`src/rtl/demux_nbit_stream.sv`:
```
// Registered 1-to-4 N-bit stream demultiplexer with valid/ready on every channel
// and per-channel saturating delivery counters.

module demux_nbit_stream_ch #(
  parameter int N  = 4,
  parameter int CW = 8
) (
  input  logic          clk,
  input  logic          rst,
  input  logic          acc,
  input  logic [N-1:0]  din,
  input  logic          ordy,
  input  logic          cnt_clr,
  output logic [N-1:0]  data,
  output logic          valid,
  output logic [CW-1:0] cnt
);

  logic deliver;
  assign deliver = valid & ordy;

  always_ff @(posedge clk) begin
    if (rst) begin
      data  <= '0;
      valid <= 1'b0;
      cnt   <= '0;
    end else begin
      // a same-edge accept overrides the drain, so the slot stays full with new data
      if (acc) begin
        data  <= din;
        valid <= 1'b1;
      end else if (ordy) begin
        valid <= 1'b0;
      end
      if (cnt_clr)
        cnt <= '0;
      else if (deliver && (cnt != {CW{1'b1}}))
        cnt <= cnt + CW'(1);
    end
  end

endmodule

module demux_nbit_stream #(
  parameter int N  = 4,
  parameter int CW = 8
) (
  input  logic            clk,
  input  logic            rst,
  input  logic [N-1:0]    in_data,
  input  logic [1:0]      in_sel,
  input  logic            in_valid,
  output logic            in_ready,
  output logic [4*N-1:0]  out_data,
  output logic [3:0]      out_valid,
  input  logic [3:0]      out_ready,
  input  logic            cnt_clr,
  output logic [4*CW-1:0] cnt
);

  localparam int NUM_LANES = 4;

  logic [NUM_LANES-1:0] acc;

  // Ready only looks at the selected channel, so a stalled channel never blocks others.
  assign in_ready = ~rst & (~out_valid[in_sel] | out_ready[in_sel]);

  always_comb begin
    acc = '0;
    if (in_valid && in_ready)
      acc[in_sel] = 1'b1;
  end

  for (genvar k = 0; k < NUM_LANES; k++) begin : g_ch
    demux_nbit_stream_ch #(.N(N), .CW(CW)) u_ch (
      .clk     (clk),
      .rst     (rst),
      .acc     (acc[k]),
      .din     (in_data),
      .ordy    (out_ready[k]),
      .cnt_clr (cnt_clr),
      .data    (out_data[k*N +: N]),
      .valid   (out_valid[k]),
      .cnt     (cnt[k*CW +: CW])
    );
  end

endmodule

```
`config.mk`:
```
export PLATFORM = ihp-sg13g2
export DESIGN_NAME = demux_nbit_stream
export DESIGN_NICKNAME = d
export VERILOG_FILES = /design/src/rtl/demux_nbit_stream.sv
export SDC_FILE = /design/constraint.sdc
export NUM_CORES = 1
export LEC_CHECK = 0
export BUFFER_PORTS_ARGS = -buffer_cell sg13g2_buf_2
export CORE_MARGIN = 25
export CORE_UTILIZATION = 54
export DETAILED_ROUTE_END_ITERATION = 16
export HOLD_SLACK_MARGIN = 0.05
export PLACE_DENSITY = 0.92
export REMOVE_ABC_BUFFERS = 1
export SYNTH_ARGS = -nofsm -noshare
export SYNTH_HDL_FRONTEND = slang
export SYNTH_SLANG_ARGS = --single-unit
```
`constraint.sdc`:
```
create_clock -name clk -period 1 [get_ports clk]
set_input_delay 0.2 -clock clk [delete_from_list [all_inputs] [get_ports clk]]
set_output_delay 0.2 -clock clk [all_outputs]
set_load 0.01 [all_outputs]
```
==> metrics.log, run 1 <==
INFO  metric n_antenna_cell = 0
INFO  metric critical_path.reg2reg.endpoint = g_ch[3].u_ch.cnt[6]
INFO  metric clockBufferDepth = 2
INFO  metric comb_power_share = 4.5%
INFO  metric cts_made_buffers = 9
INFO  metric worst_slack = -0.0684 ns
INFO  metric worst_hold_path_endpoint = g_ch[3].u_ch.data[2]
INFO  metric count_of_distinct_cell_types_in_the_synthesized_netlist = 31
INFO  metric synth.avg_cell_area = between 15 and 20 sq um
INFO  metric crit_path_max_fanout = 2
INFO  metric synth.yosys.warnings = 1
INFO  metric cts.hold.buffers_added = 0
INFO  metric core.rowCount = 24
INFO  metric numPlacedInstances = 404
INFO  metric post-synth-top-area-fraction = a little over half
INFO  metric min_from = in_data[2]
INFO  metric cts-root-buf = sg13g2_buf_4
INFO  metric routed_via_count = approximately 2400
INFO  metric port_buffers = 66
INFO  metric switching_power_of_the_nets = 0.561 mW
INFO  metric gr-total-overflow = 0
INFO  metric total_power = approximately 3.8 mW
INFO  metric run_status = finished with violations
INFO  metric p_int = 3.24 mW
INFO  metric setup-violations-final = 1
INFO  metric slew_viol_final = 0
INFO  metric crit_arrival = 0.87 ns
INFO  metric fmax = ~0.94 GHz
INFO  metric power-per-cell-area = about 620 nW/um^2
INFO  metric finalCoreUtilization = between 70% and 80%
INFO  metric r2r_path_start = g_ch[3].u_ch.valid
INFO  metric grt_start_max_net_pins = 9
INFO  metric worstMarginPinSlew = 0.208 ns
INFO  metric final_hpwl_from_detailed_placement = around 8.1 mm
INFO  metric drive_above_1_share = a little over a quarter
INFO  metric layout.cells.non_filler = between 400 and 500
INFO  metric clock-skew-final = roughly 0.0045 ns
INFO  metric whs_path_depth = 3
INFO  metric grt_antenna_before_repair = 0
INFO  metric design_area_final = around 6100 sq um
INFO  metric proportion_of_power_drawn_by_the_clock_network = 21.0%
INFO  metric hold_class = input port to flip-flop
INFO  metric route.antenna.remaining_nets = 0
INFO  metric synth.top_cells.by_area = sg13g2_dfrbpq_1, sg13g2_a21oi_1, sg13g2_nor2_1
INFO  metric switching_fraction_of_total_power = between 10 and 15%
INFO  metric clock_network_latency_to_the_later_pin_of_the_worst_skew_pair = approximately 0.23 ns
INFO  metric cts_num_sinks = between 50 and 60
INFO  metric netlist_instances = about 270
INFO  metric timing.critical_path.from_type = flip-flop
INFO  metric fanout_violations = 0
INFO  metric grt_use_total = approximately 7.0%
INFO  metric clock_tree_from_tritoncts = built
INFO  metric reg2reg_setup_slack = 0 ns
INFO  metric drt_iter0_markers = 200
INFO  metric yosys_register_bits = 52
INFO  metric detail_route.drc_violations = 0
INFO  metric seqPwrFrac = about 75%
INFO  metric per_cell_via_count_in_the_routed_design = ~5.5
INFO  metric floorplan.die.height = 143 um
INFO  metric synth_flop_cell = sg13g2_dfrbpq_1
INFO  metric static-leakage-power = roughly 170 nW
INFO  metric reg2reg_depth = 6
INFO  metric worst_ir_drop_vdd = 4.81 mV
INFO  metric setup_repair_after_global_routing_missed_its_margin = yes
INFO  metric cap_viol_max_count = 0
INFO  metric worst-endpoint-required = about 0.8 ns
INFO  metric post_dp_cell_area = a little under 6000 sq um
INFO  metric n_fill_cell = between 300 and 400
INFO  metric worst_setup_path_end_kind = primary output
INFO  metric die_width = approximately 140 um
INFO  metric ctsHtreeMaxLevel = 3
INFO  metric layout_worst_path_cycle_share = 107%
INFO  metric ios = 67
INFO  metric drt-pass1-iter-count = 4
INFO  metric detail_route.wl_per_cell = 24.3 um
INFO  metric failed_checks = setup timing
INFO  metric hold_violations = 0
INFO  metric final_period_minus_worst_setup_slack = 1.07 ns
INFO  metric core_region_area = 8360 sq um
INFO  metric slew_headroom = roughly nine tenths
INFO  metric routabilityCongestion = between 0.5 and 0.6
INFO  metric die-area = between 20000 and 25000 sq um
INFO  metric postRouteWirelength = 10.5 mm
INFO  metric grt_pass1_wl = roughly 16 mm
INFO  metric synth_area = 4660 sq um
INFO  metric clk_pin_slew = 0.05 ns
INFO  metric initial_core_util = around 56%
INFO  metric setup-tns-final = -0.0684 ns
INFO  metric timing_worst_setup_path_type = flip-flop to primary output
INFO  metric num-nets-final = 445
INFO  metric synth.yosys.seq_area_share = around 55%
INFO  metric first_global_vias = approximately 2400
INFO  metric yosysTopAreaCell = sg13g2_dfrbpq_1
INFO  metric flow.area_growth_from_synthesis = 31.9%
INFO  metric num_tap_cells = 0
-- worst max-delay path, cell delays in order, from the launching register on --
cell and delay, ns:
sg13g2_dfrbpq_2 0.19, sg13g2_nor2b_2 0.09, sg13g2_mux4_1 0.19, sg13g2_nor2_2 0.06
sg13g2_buf_2 0.10
-- sequential cells by signal, summed over array words and instances, names as in the netlist --
signal           count
g_ch.u_ch.cnt       32
g_ch.u_ch.data      16
g_ch.u_ch.valid      4
-- power groups by stage --
stage	clock (mW)	combinational, mW	sequential, mW
final	0.800	0.170	2.83
after global routing	0.902	0.189	2.83
after CTS	0.816	0.161	2.83
after detailed placement	0	0.156	2.87
after global placement	0	0.151	2.87
after floorplan	0	0.0648	2.87
-- placed cells by master, fill, tap and decap left out, types with 6 or more instances in the layout --
master            n
sg13g2_buf_2     72
sg13g2_tiehi     52
sg13g2_dfrbpq_1  42
sg13g2_buf_1     37
sg13g2_a21oi_1   31
sg13g2_nor2_1    22
sg13g2_nand2_1   19
sg13g2_o21ai_1   15
sg13g2_inv_1     15
sg13g2_nand2b_1  13
sg13g2_buf_4     13
sg13g2_nor2b_1   11
sg13g2_and2_1    10
sg13g2_dfrbpq_2  10
sg13g2_nor3_1     7
sg13g2_nand4_1    7
sg13g2_mux2_1     7
sg13g2_and4_1     6
-- cell usage after synthesis (all sizes together), types with 7 or more instances --
master   n
nand4    7
inv     11
dfrbpq  52
nand2   21
and2    10
and4     9
o21ai   15
nor2b   14
nand2b  15
nor3     9
a21oi   33
nor2    24
mux2     7
buf     14
-- worst max-delay path by stage --
stage / cells past startpoint / slack (ns) / end / from
6_report: 4 / -0.07 / in_ready / g_ch[0].u_ch.valid
2_1_floorplan: 4 / 0.04 / g_ch[1].u_ch.data[0] / in_valid
5_1_grt: 4 / -0.13 / in_ready / g_ch[3].u_ch.valid
3_5_place_dp: 6 / -0.04 / g_ch[1].u_ch.data[3] / rst
3_3_place_gp: 7 / 0.01 / g_ch[2].u_ch.data[3] / out_ready[2]
4_1_cts: 4 / -0.09 / in_ready / g_ch[2].u_ch.valid
-- per-layer routing --
metal	part of all wire, %	GRT usage, %	wire [um]	vias up
Metal1	-	-	-	1244
Metal3	40	9.98	4180	78
Metal5	0	0	0	-
Metal2	56	18.8	5850	1066
Metal4	4.6	0.487	479	0
-- stage by stage --
stage               worst slack, ns  hold WS [ns]
finish                      -0.0684         0.159
global route                 -0.130         0.140
CTS                         -0.0896         0.148
detailed placement          -0.0438         0.300
global placement            0.00997         0.289
floorplan                    0.0409         0.253
-- kinds of logic (layout without fill, tap and decap cells) --
kind of cell,Yosys count,in the layout,synth area share (%)
and+or+nand+nor,127,127,25.9
buffers and inverters,25,138,3.97
xor gates and xnor gates,4,4,1.25
AOI/OAI and AO/OA,52,52,10.6
muxes,8,8,3.54
other,1,52,0.156
DFF,52,52,54.7
-- cell type report --
| cell class | instances | area [sq um] | share of cell area, % |
|---|---|---|---|
| clock buffer | 9 | 131 | 2.13 |
| clock inverter | 4 | 21.8 | 0.354 |
| tie | 52 | 377 | 6.14 |
| timing repair buffer | 114 | 1000 | 16.3 |
| sequential | 52 | 2570 | 41.8 |
| inverter | 11 | 59.9 | 0.975 |
| multi-input combinational | 191 | 1980 | 32.3 |
-- what timing repair did --
action,CTS,global route
endpoints found under the setup margin,1,35
gates resized for setup,8,20
setup buffers,5,12
hold endpoints to repair,0,0
pin swaps,2,24
Power figures use the tool's default switching activity.
==> inputs of run 2 (changes only) <==
- TNS_END_PERCENT: default -> 50
==> run 2 against run 1 <==
Against the previous run:
- the flow still finishes with violations (setup timing)
- highest routed layer unchanged
- setup slack lost 0.0019 ns
- final cell count fell by 0.92%
- clock skew about the same
- register-to-register slack got worse by 0.02 ns
- total power barely moved
- critical path depth unchanged
- via count down 2.0%
- sequential share of layout area up 0.19 points
==> metrics.log, run 2 (synthesis gave the netlist of run 1 again) <==
INFO  metric clock_tree_from_tritoncts = built
INFO  metric setup_repair_after_global_routing_missed_its_margin = yes
INFO  metric layout_worst_path_cycle_share = 107% (+0.19 points)
INFO  metric max_flop_register = g_ch.u_ch.cnt
INFO  metric grt_antenna_before_repair = 0 (unchanged)
INFO  metric wl_metal4 = 429 um (-10%)
INFO  metric timing.critical_path.from_type = flip-flop
INFO  metric die_width = 143 um (unchanged)
INFO  metric initial_core_util = 55.7% (unchanged)
INFO  metric r2r_path_start = g_ch[3].u_ch.valid
INFO  metric flow.area_growth_from_synthesis = 31.1%
INFO  metric drt-pass1-iter-count = 4 (unchanged)
INFO  metric hold_class = input port to flip-flop
INFO  metric clock_network_latency_to_the_later_pin_of_the_worst_skew_pair = 0.23 ns (about the same)
INFO  metric floorplan.die.height = 143 um (unchanged)
INFO  metric worstMarginPinSlew = 0.209 ns (+0.000862 ns)
INFO  metric numPlacedInstances = 404 (unchanged)
INFO  metric cts_made_buffers = 9 (unchanged)
INFO  metric reg2reg_depth = 6 (unchanged)
INFO  metric gr-total-overflow = 0 (unchanged)
INFO  metric first_global_vias = 2389 (unchanged)
INFO  metric num_tap_cells = 0 (unchanged)
INFO  metric setup-tns-final = -0.0858 ns (-0.0174 ns)
INFO  metric ctsHtreeMaxLevel = 3 (unchanged)
INFO  metric wl_metal2 = 5.72 mm (-2.3%)
INFO  metric slew_viol_final = 0 (unchanged)
INFO  metric die-area = 20400 sq um (unchanged)
INFO  metric worst_ir_drop_vdd = 4.82 mV (about the same)
INFO  metric detail_route.wl_per_cell = 24.0 um (-1.1%)
INFO  metric wl_metal3 = 4.16 mm (-0.57%)
INFO  metric fmax = 0.934 GHz (-0.17%)
INFO  metric drt_iter0_markers = 184 (-8.0%)
INFO  metric crit_arrival = 0.87 ns (about the same)
INFO  metric most-common-layout-cells = sg13g2_buf_2, sg13g2_tiehi, sg13g2_dfrbpq_1
INFO  metric design_area_final = 6110 sq um (-0.59%)
INFO  metric grt_use_total = 7.04% (unchanged)
INFO  metric ios = 67 (unchanged)
INFO  metric grt_pass1_wl = 15.7 mm (unchanged)
INFO  metric postRouteWirelength = 10.3 mm (-2.0%)
INFO  metric worst_setup_path_end_kind = primary output
INFO  metric detail_route.drc_violations = 0 (unchanged)
INFO  metric n_antenna_cell = 0 (unchanged)
INFO  metric fanout_violations = 0 (unchanged)
INFO  metric failed_checks = setup timing
INFO  metric final_common_cell = sg13g2_buf_2
INFO  metric top_signal_layer_used = Metal4
INFO  metric post_dp_cell_area = 5790 sq um (unchanged)
INFO  metric largest_register_ff_count = 32 (unchanged)
INFO  metric final_hpwl_from_detailed_placement = 8.07 mm (unchanged)
INFO  metric cts_num_sinks = 52 (unchanged)
INFO  metric routabilityCongestion = 0.539 (unchanged)
INFO  metric timing_worst_setup_path_type = flip-flop to primary output
INFO  metric reg.largest.list = g_ch.u_ch.cnt: 32 flops, g_ch.u_ch.data: 16 flops, g_ch.u_ch.valid: 4 flops
INFO  metric core_region_area = 8360 sq um (unchanged)
INFO  metric clk_pin_slew = 0.05 ns (about the same)
INFO  metric clockBufferDepth = 2 (unchanged)
INFO  metric cap_viol_max_count = 0 (unchanged)
INFO  metric run_status = finished with violations
INFO  metric dpl_worst_slack = -0.0438 ns (unchanged)
INFO  metric worst-endpoint-required = 0.80 ns (about the same)
INFO  metric per_cell_via_count_in_the_routed_design = 5.45 (-1.1%)
INFO  metric clock-skew-final = 0.00417 ns (-0.000294 ns)
INFO  metric fin_hold_ws = 0.160 ns (+0.00137 ns)
INFO  metric routed_via_count = 2340 (-2.0%)
INFO  metric drive_above_1_share = 26.1% (-0.45 points)
INFO  metric power-per-cell-area = 622 nW/um^2 (+0.59%)
INFO  metric port_buffers = 66 (unchanged)
INFO  metric hold_violations = 0 (unchanged)
INFO  metric cts-root-buf = sg13g2_buf_4
INFO  metric slew_headroom = 91.7% (about the same)
INFO  metric num-nets-final = 441 (-0.90%)
INFO  metric final_period_minus_worst_setup_slack = 1.07 ns (+0.00187 ns)
INFO  metric worst_slack = -0.0703 ns (-0.00187 ns)
INFO  metric static-leakage-power = 176 nW (+0.98%)
INFO  metric layout.cells.non_filler = 429 (-0.92%)
INFO  metric crit_path_max_fanout = 2 (unchanged)
INFO  metric cts.hold.buffers_added = 0 (unchanged)
INFO  metric reg2reg_setup_slack = -0.02 ns (-0.02 ns)
INFO  metric crit_path_end = in_ready
INFO  metric setup-violations-final = 2 (+1)
INFO  metric route.antenna.remaining_nets = 0 (unchanged)
INFO  metric grt_start_max_net_pins = 9 (unchanged)
INFO  metric core.rowCount = 24 (unchanged)
INFO  metric setup.worst_path.start = g_ch[0].u_ch.valid
INFO  metric critical_path.reg2reg.endpoint = g_ch[3].u_ch.cnt[6]
run 2: worst min-delay path by stage:
| stage | startpoint | to | slack (ns) | depth (start not counted) |
|---|---|---|---|---|
| 6_report | in_data[2] | g_ch[3].u_ch.data[2] | 0.16 | 3 |
| 5_1_grt | in_data[3] | g_ch[3].u_ch.data[3] | 0.14 | 3 |
| 4_1_cts | in_data[3] | g_ch[3].u_ch.data[3] | 0.15 | 3 |
| 3_5_place_dp | g_ch[3].u_ch.data[3] | g_ch[3].u_ch.data[3] | 0.30 | 2 |
| 3_3_place_gp | g_ch[3].u_ch.data[1] | g_ch[3].u_ch.data[1] | 0.29 | 2 |
| 2_1_floorplan | rst | g_ch[0].u_ch.data[0] | 0.25 | 1 |
run 2: layout make-up:
type	count	area, sq um
clock buffer	9	131
clock inverter	4	21.8
fill	369	2250
inverter	11	59.9
multi-input combinational	191	1980
sequential	52	2560
tie	52	377
timing repair buffer	110	974
run 2: critical path: stages (launching register included):
cell and delay, ns:
sg13g2_dfrbpq_2 0.19, sg13g2_nor2b_2 0.09, sg13g2_mux4_1 0.19, sg13g2_nor2_2 0.06, sg13g2_buf_2 0.10
run 2: power by group:
| group | total (mW) | switching [mW] | internal (mW) |
|---|---|---|---|
| Combinational | 0.170 | 0.0991 | 0.0709 |
| Sequential | 2.83 | 0.00628 | 2.82 |
| Clock | 0.800 | 0.456 | 0.344 |
run 2: stage by stage:
| stage | power (mW) | util, % |
|---|---|---|
| 2_1_floorplan | 2.94 | - |
| 3_3_place_gp | 3.02 | 69.2 |
| 3_5_place_dp | 3.03 | 69.2 |
| 4_1_cts | 3.81 | 71.7 |
| 5_1_grt | 3.92 | 73.0 |
| 6_report | 3.80 | 73.0 |
run 2: repair_timing:
action,in CTS,in global routing
endpoints found under the setup margin,1,35
setup buffers,5,8
gates resized for setup,8,17
pin swaps,2,21
run 2: layer usage:
metal / global-route usage, % / vias up
Metal5: 0 / -
Metal4: 0.487 / 0
Metal3: 9.98 / 63
Metal1: - / 1236
Metal2: 18.8 / 1041
==> inputs of run 3 (changes only) <==
- clock period: 1 -> 1.2 ns (I/O delays scaled with it)
==> run 3 against run 2 <==
Against the previous run:
- the flow now finishes without violations
- die area unchanged
- setup slack better by 0.13 ns
- critical path type unchanged
- first-iteration DRC count down 3.3%
- global-route usage down 0.56 points
==> metrics.log, run 3 (synthesis gave the netlist of run 1 again) <==
INFO  metric hold_violations = 0 (unchanged)
INFO  metric final_common_cell = sg13g2_buf_2
INFO  metric fin_hold_ws = 0.186 ns (+0.0263 ns)
INFO  metric whs_path_depth = 2 (-1)
INFO  metric num_tap_cells = 0 (unchanged)
INFO  metric floorplan.die.height = 143 um (unchanged)
INFO  metric routabilityCongestion = 0.545 (+1.2%)
INFO  metric num-nets-final = 413 (-6.3%)
INFO  metric fanout_violations = 0 (unchanged)
INFO  metric timing_worst_setup_path_type = flip-flop to primary output
INFO  metric route.antenna.remaining_nets = 0 (unchanged)
INFO  metric numPlacedInstances = 384 (-5.0%)
INFO  metric grt_use_total = 6.48% (-0.56 points)
INFO  metric slew_headroom = 85.8% (-5.8 points)
INFO  metric crit_arrival = 0.90 ns (+0.03 ns)
INFO  metric run_status = finished clean
INFO  metric timing.critical_path.from_type = flip-flop
INFO  metric initial_core_util = 55.7% (unchanged)
INFO  metric clockBufferDepth = 2 (unchanged)
INFO  metric cts.hold.buffers_added = 0 (unchanged)
INFO  metric p_int = 2.69 mW (-17%)
INFO  metric grt_start_max_net_pins = 9 (unchanged)
INFO  metric fmax = 0.878 GHz
INFO  metric clk_pin_slew = 0.05 ns (about the same)
INFO  metric flow.area_growth_from_synthesis = 24.6%
INFO  metric setup-violations-final = 0 (-2)
INFO  metric worst_setup_path_end_kind = primary output
INFO  metric seqPwrFrac = 75.5% (+1.0 points)
INFO  metric finalCoreUtilization = 69.4% (-3.6 points)
INFO  metric static-leakage-power = 190 nW (+7.5%)
INFO  metric setup-tns-final = 0 ns (+0.0858 ns)
INFO  metric slew_viol_final = 0 (unchanged)
INFO  metric switching_power_of_the_nets = 0.438 mW (-22%)
INFO  metric postRouteWirelength = 9.39 mm (-8.9%)
INFO  metric worstMarginPinSlew = 0.355 ns (+0.147 ns)
INFO  metric die-area = 20400 sq um (unchanged)
INFO  metric clock-skew-final = 0.00440 ns (+0.000231 ns)
INFO  metric largest_register_ff_count = 32 (unchanged)
INFO  metric ctsHtreeMaxLevel = 3 (unchanged)
INFO  metric clock_network_latency_to_the_later_pin_of_the_worst_skew_pair = 0.23 ns (about the same)
INFO  metric proportion_of_power_drawn_by_the_clock_network = 20.5% (-0.6 points)
INFO  metric comb_power_share = 4.0% (-0.5 points)
INFO  metric gr-total-overflow = 0 (unchanged)
INFO  metric crit_path_max_fanout = 6 (+4)
INFO  metric port_buffers = 66 (unchanged)
INFO  metric drt_iter0_markers = 178 (-3.3%)
INFO  metric grt_pass1_wl = 14.5 mm (-7.6%)
INFO  metric drt-pass1-iter-count = 4 (unchanged)
INFO  metric core.rowCount = 24 (unchanged)
INFO  metric layout.cells.non_filler = 401 (-6.5%)
INFO  metric wl_metal4 = 193 um (-55%)
INFO  metric detail_route.drc_violations = 0 (unchanged)
INFO  metric hold_class = input port to flip-flop
INFO  metric wl_metal3 = 4.01 mm (-3.6%)
INFO  metric most-common-layout-cells = sg13g2_buf_2, sg13g2_tiehi, sg13g2_dfrbpq_1
INFO  metric cap_viol_max_count = 0 (unchanged)
INFO  metric dpl_worst_slack = 0.114 ns (+0.158 ns)
INFO  metric routed_via_count = 2189 (-6.5%)
INFO  metric reg.largest.list = g_ch.u_ch.cnt: 32 flops, g_ch.u_ch.data: 16 flops, g_ch.u_ch.valid: 4 flops
INFO  metric drive_above_1_share = 23.2% (-2.9 points)
INFO  metric switching_fraction_of_total_power = 14.0% (-0.76 points)
INFO  metric reg2reg_depth = 5 (-1)
INFO  metric per_cell_via_count_in_the_routed_design = 5.46 (about the same)
INFO  metric power-per-cell-area = 539 nW/um^2 (-13%)
INFO  metric cts_num_sinks = 52 (unchanged)
INFO  metric cts_made_buffers = 9 (unchanged)
INFO  metric ios = 67 (unchanged)
INFO  metric cts-root-buf = sg13g2_buf_4
INFO  metric final_period_minus_worst_setup_slack = 1.14 ns
INFO  metric grt_antenna_before_repair = 0 (unchanged)
INFO  metric setup_repair_after_global_routing_missed_its_margin = no
INFO  metric core_region_area = 8360 sq um (unchanged)
INFO  metric first_global_vias = 2232 (-6.6%)
INFO  metric n_antenna_cell = 0 (unchanged)
INFO  metric reg2reg_setup_slack = 0.14 ns (+0.16 ns)
INFO  metric worst-endpoint-required = 0.96 ns (+0.16 ns)
INFO  metric clock_tree_from_tritoncts = built
INFO  metric die_width = 143 um (unchanged)
INFO  metric wl_metal2 = 5.19 mm (-9.3%)
INFO  metric max_flop_register = g_ch.u_ch.cnt
INFO  metric worst_slack = 0.0606 ns (+0.131 ns)
INFO  metric layout_worst_path_cycle_share = a little over nine tenths
INFO  metric final_hpwl_from_detailed_placement = 7.45 mm (-7.7%)
INFO  metric detail_route.wl_per_cell = 23.4 um (-2.5%)
INFO  metric worst_ir_drop_vdd = 4.04 mV (-16%)
==> run 3: through the flow <==
stage                     cell area, sq um  power (mW)
after floorplan                       4900        2.45
after global placement                5600        2.51
after detailed placement              5600        2.51
after CTS                             5770        3.14
after global routing                  5800        3.23
final                                 5800        3.13
==> run 3: routing by layer <==
layer | global-route usage (%) | vias to the layer above | share of wire [%]
Metal3 | 9.67 | 47 | 43
Metal2 | 17.0 | 965 | 55
Metal5 | 0 | - | 0
Metal1 | - | 1177 | -
Metal4 | 0.116 | 0 | 2.1
==> run 3: area by class of cell <==
| class | count | area, sq um |
|---|---|---|
| fillers | 397 | 2560 |
| flip-flops and latches | 52 | 2550 |
| multi-input cells | 191 | 1930 |
| repair buffers | 82 | 726 |
| tie cells | 52 | 377 |
| clock buffers | 9 | 131 |
| inverters | 11 | 59.9 |
| clock inverters | 4 | 21.8 |
==> run 3: final timing paths <==
check / from / end
min reg2reg: g_ch[3].u_ch.data[0] / g_ch[3].u_ch.data[0]
max: g_ch[1].u_ch.valid / in_ready
min: rst / g_ch[3].u_ch.data[3]
max reg2reg: g_ch[3].u_ch.valid / g_ch[3].u_ch.cnt[5]
==> run 3: worst max-delay path, stage by stage (launching register included) <==
cell and delay, ns:
sg13g2_dfrbpq_2 0.21, sg13g2_nor2b_1 0.08, sg13g2_mux4_1 0.20, sg13g2_nor2_2 0.07, sg13g2_buf_2 0.10
==> run 3: what timing repair did <==
item | in CTS | in global routing
gates resized for setup | 5 | 3
setup buffers | 1 | 3
endpoints found under the setup margin | 1 | 1
==> run 3: power groups by stage <==
| stage | combinational (mW) | sequential (mW) | clock [mW] |
|---|---|---|---|
| detailed placement | 0.119 | 2.39 | 0 |
| CTS | 0.122 | 2.36 | 0.664 |
| global route | 0.142 | 2.36 | 0.727 |
| finish | 0.126 | 2.36 | 0.642 |
| global placement | 0.117 | 2.39 | 0 |
| floorplan | 0.0540 | 2.39 | 0 |
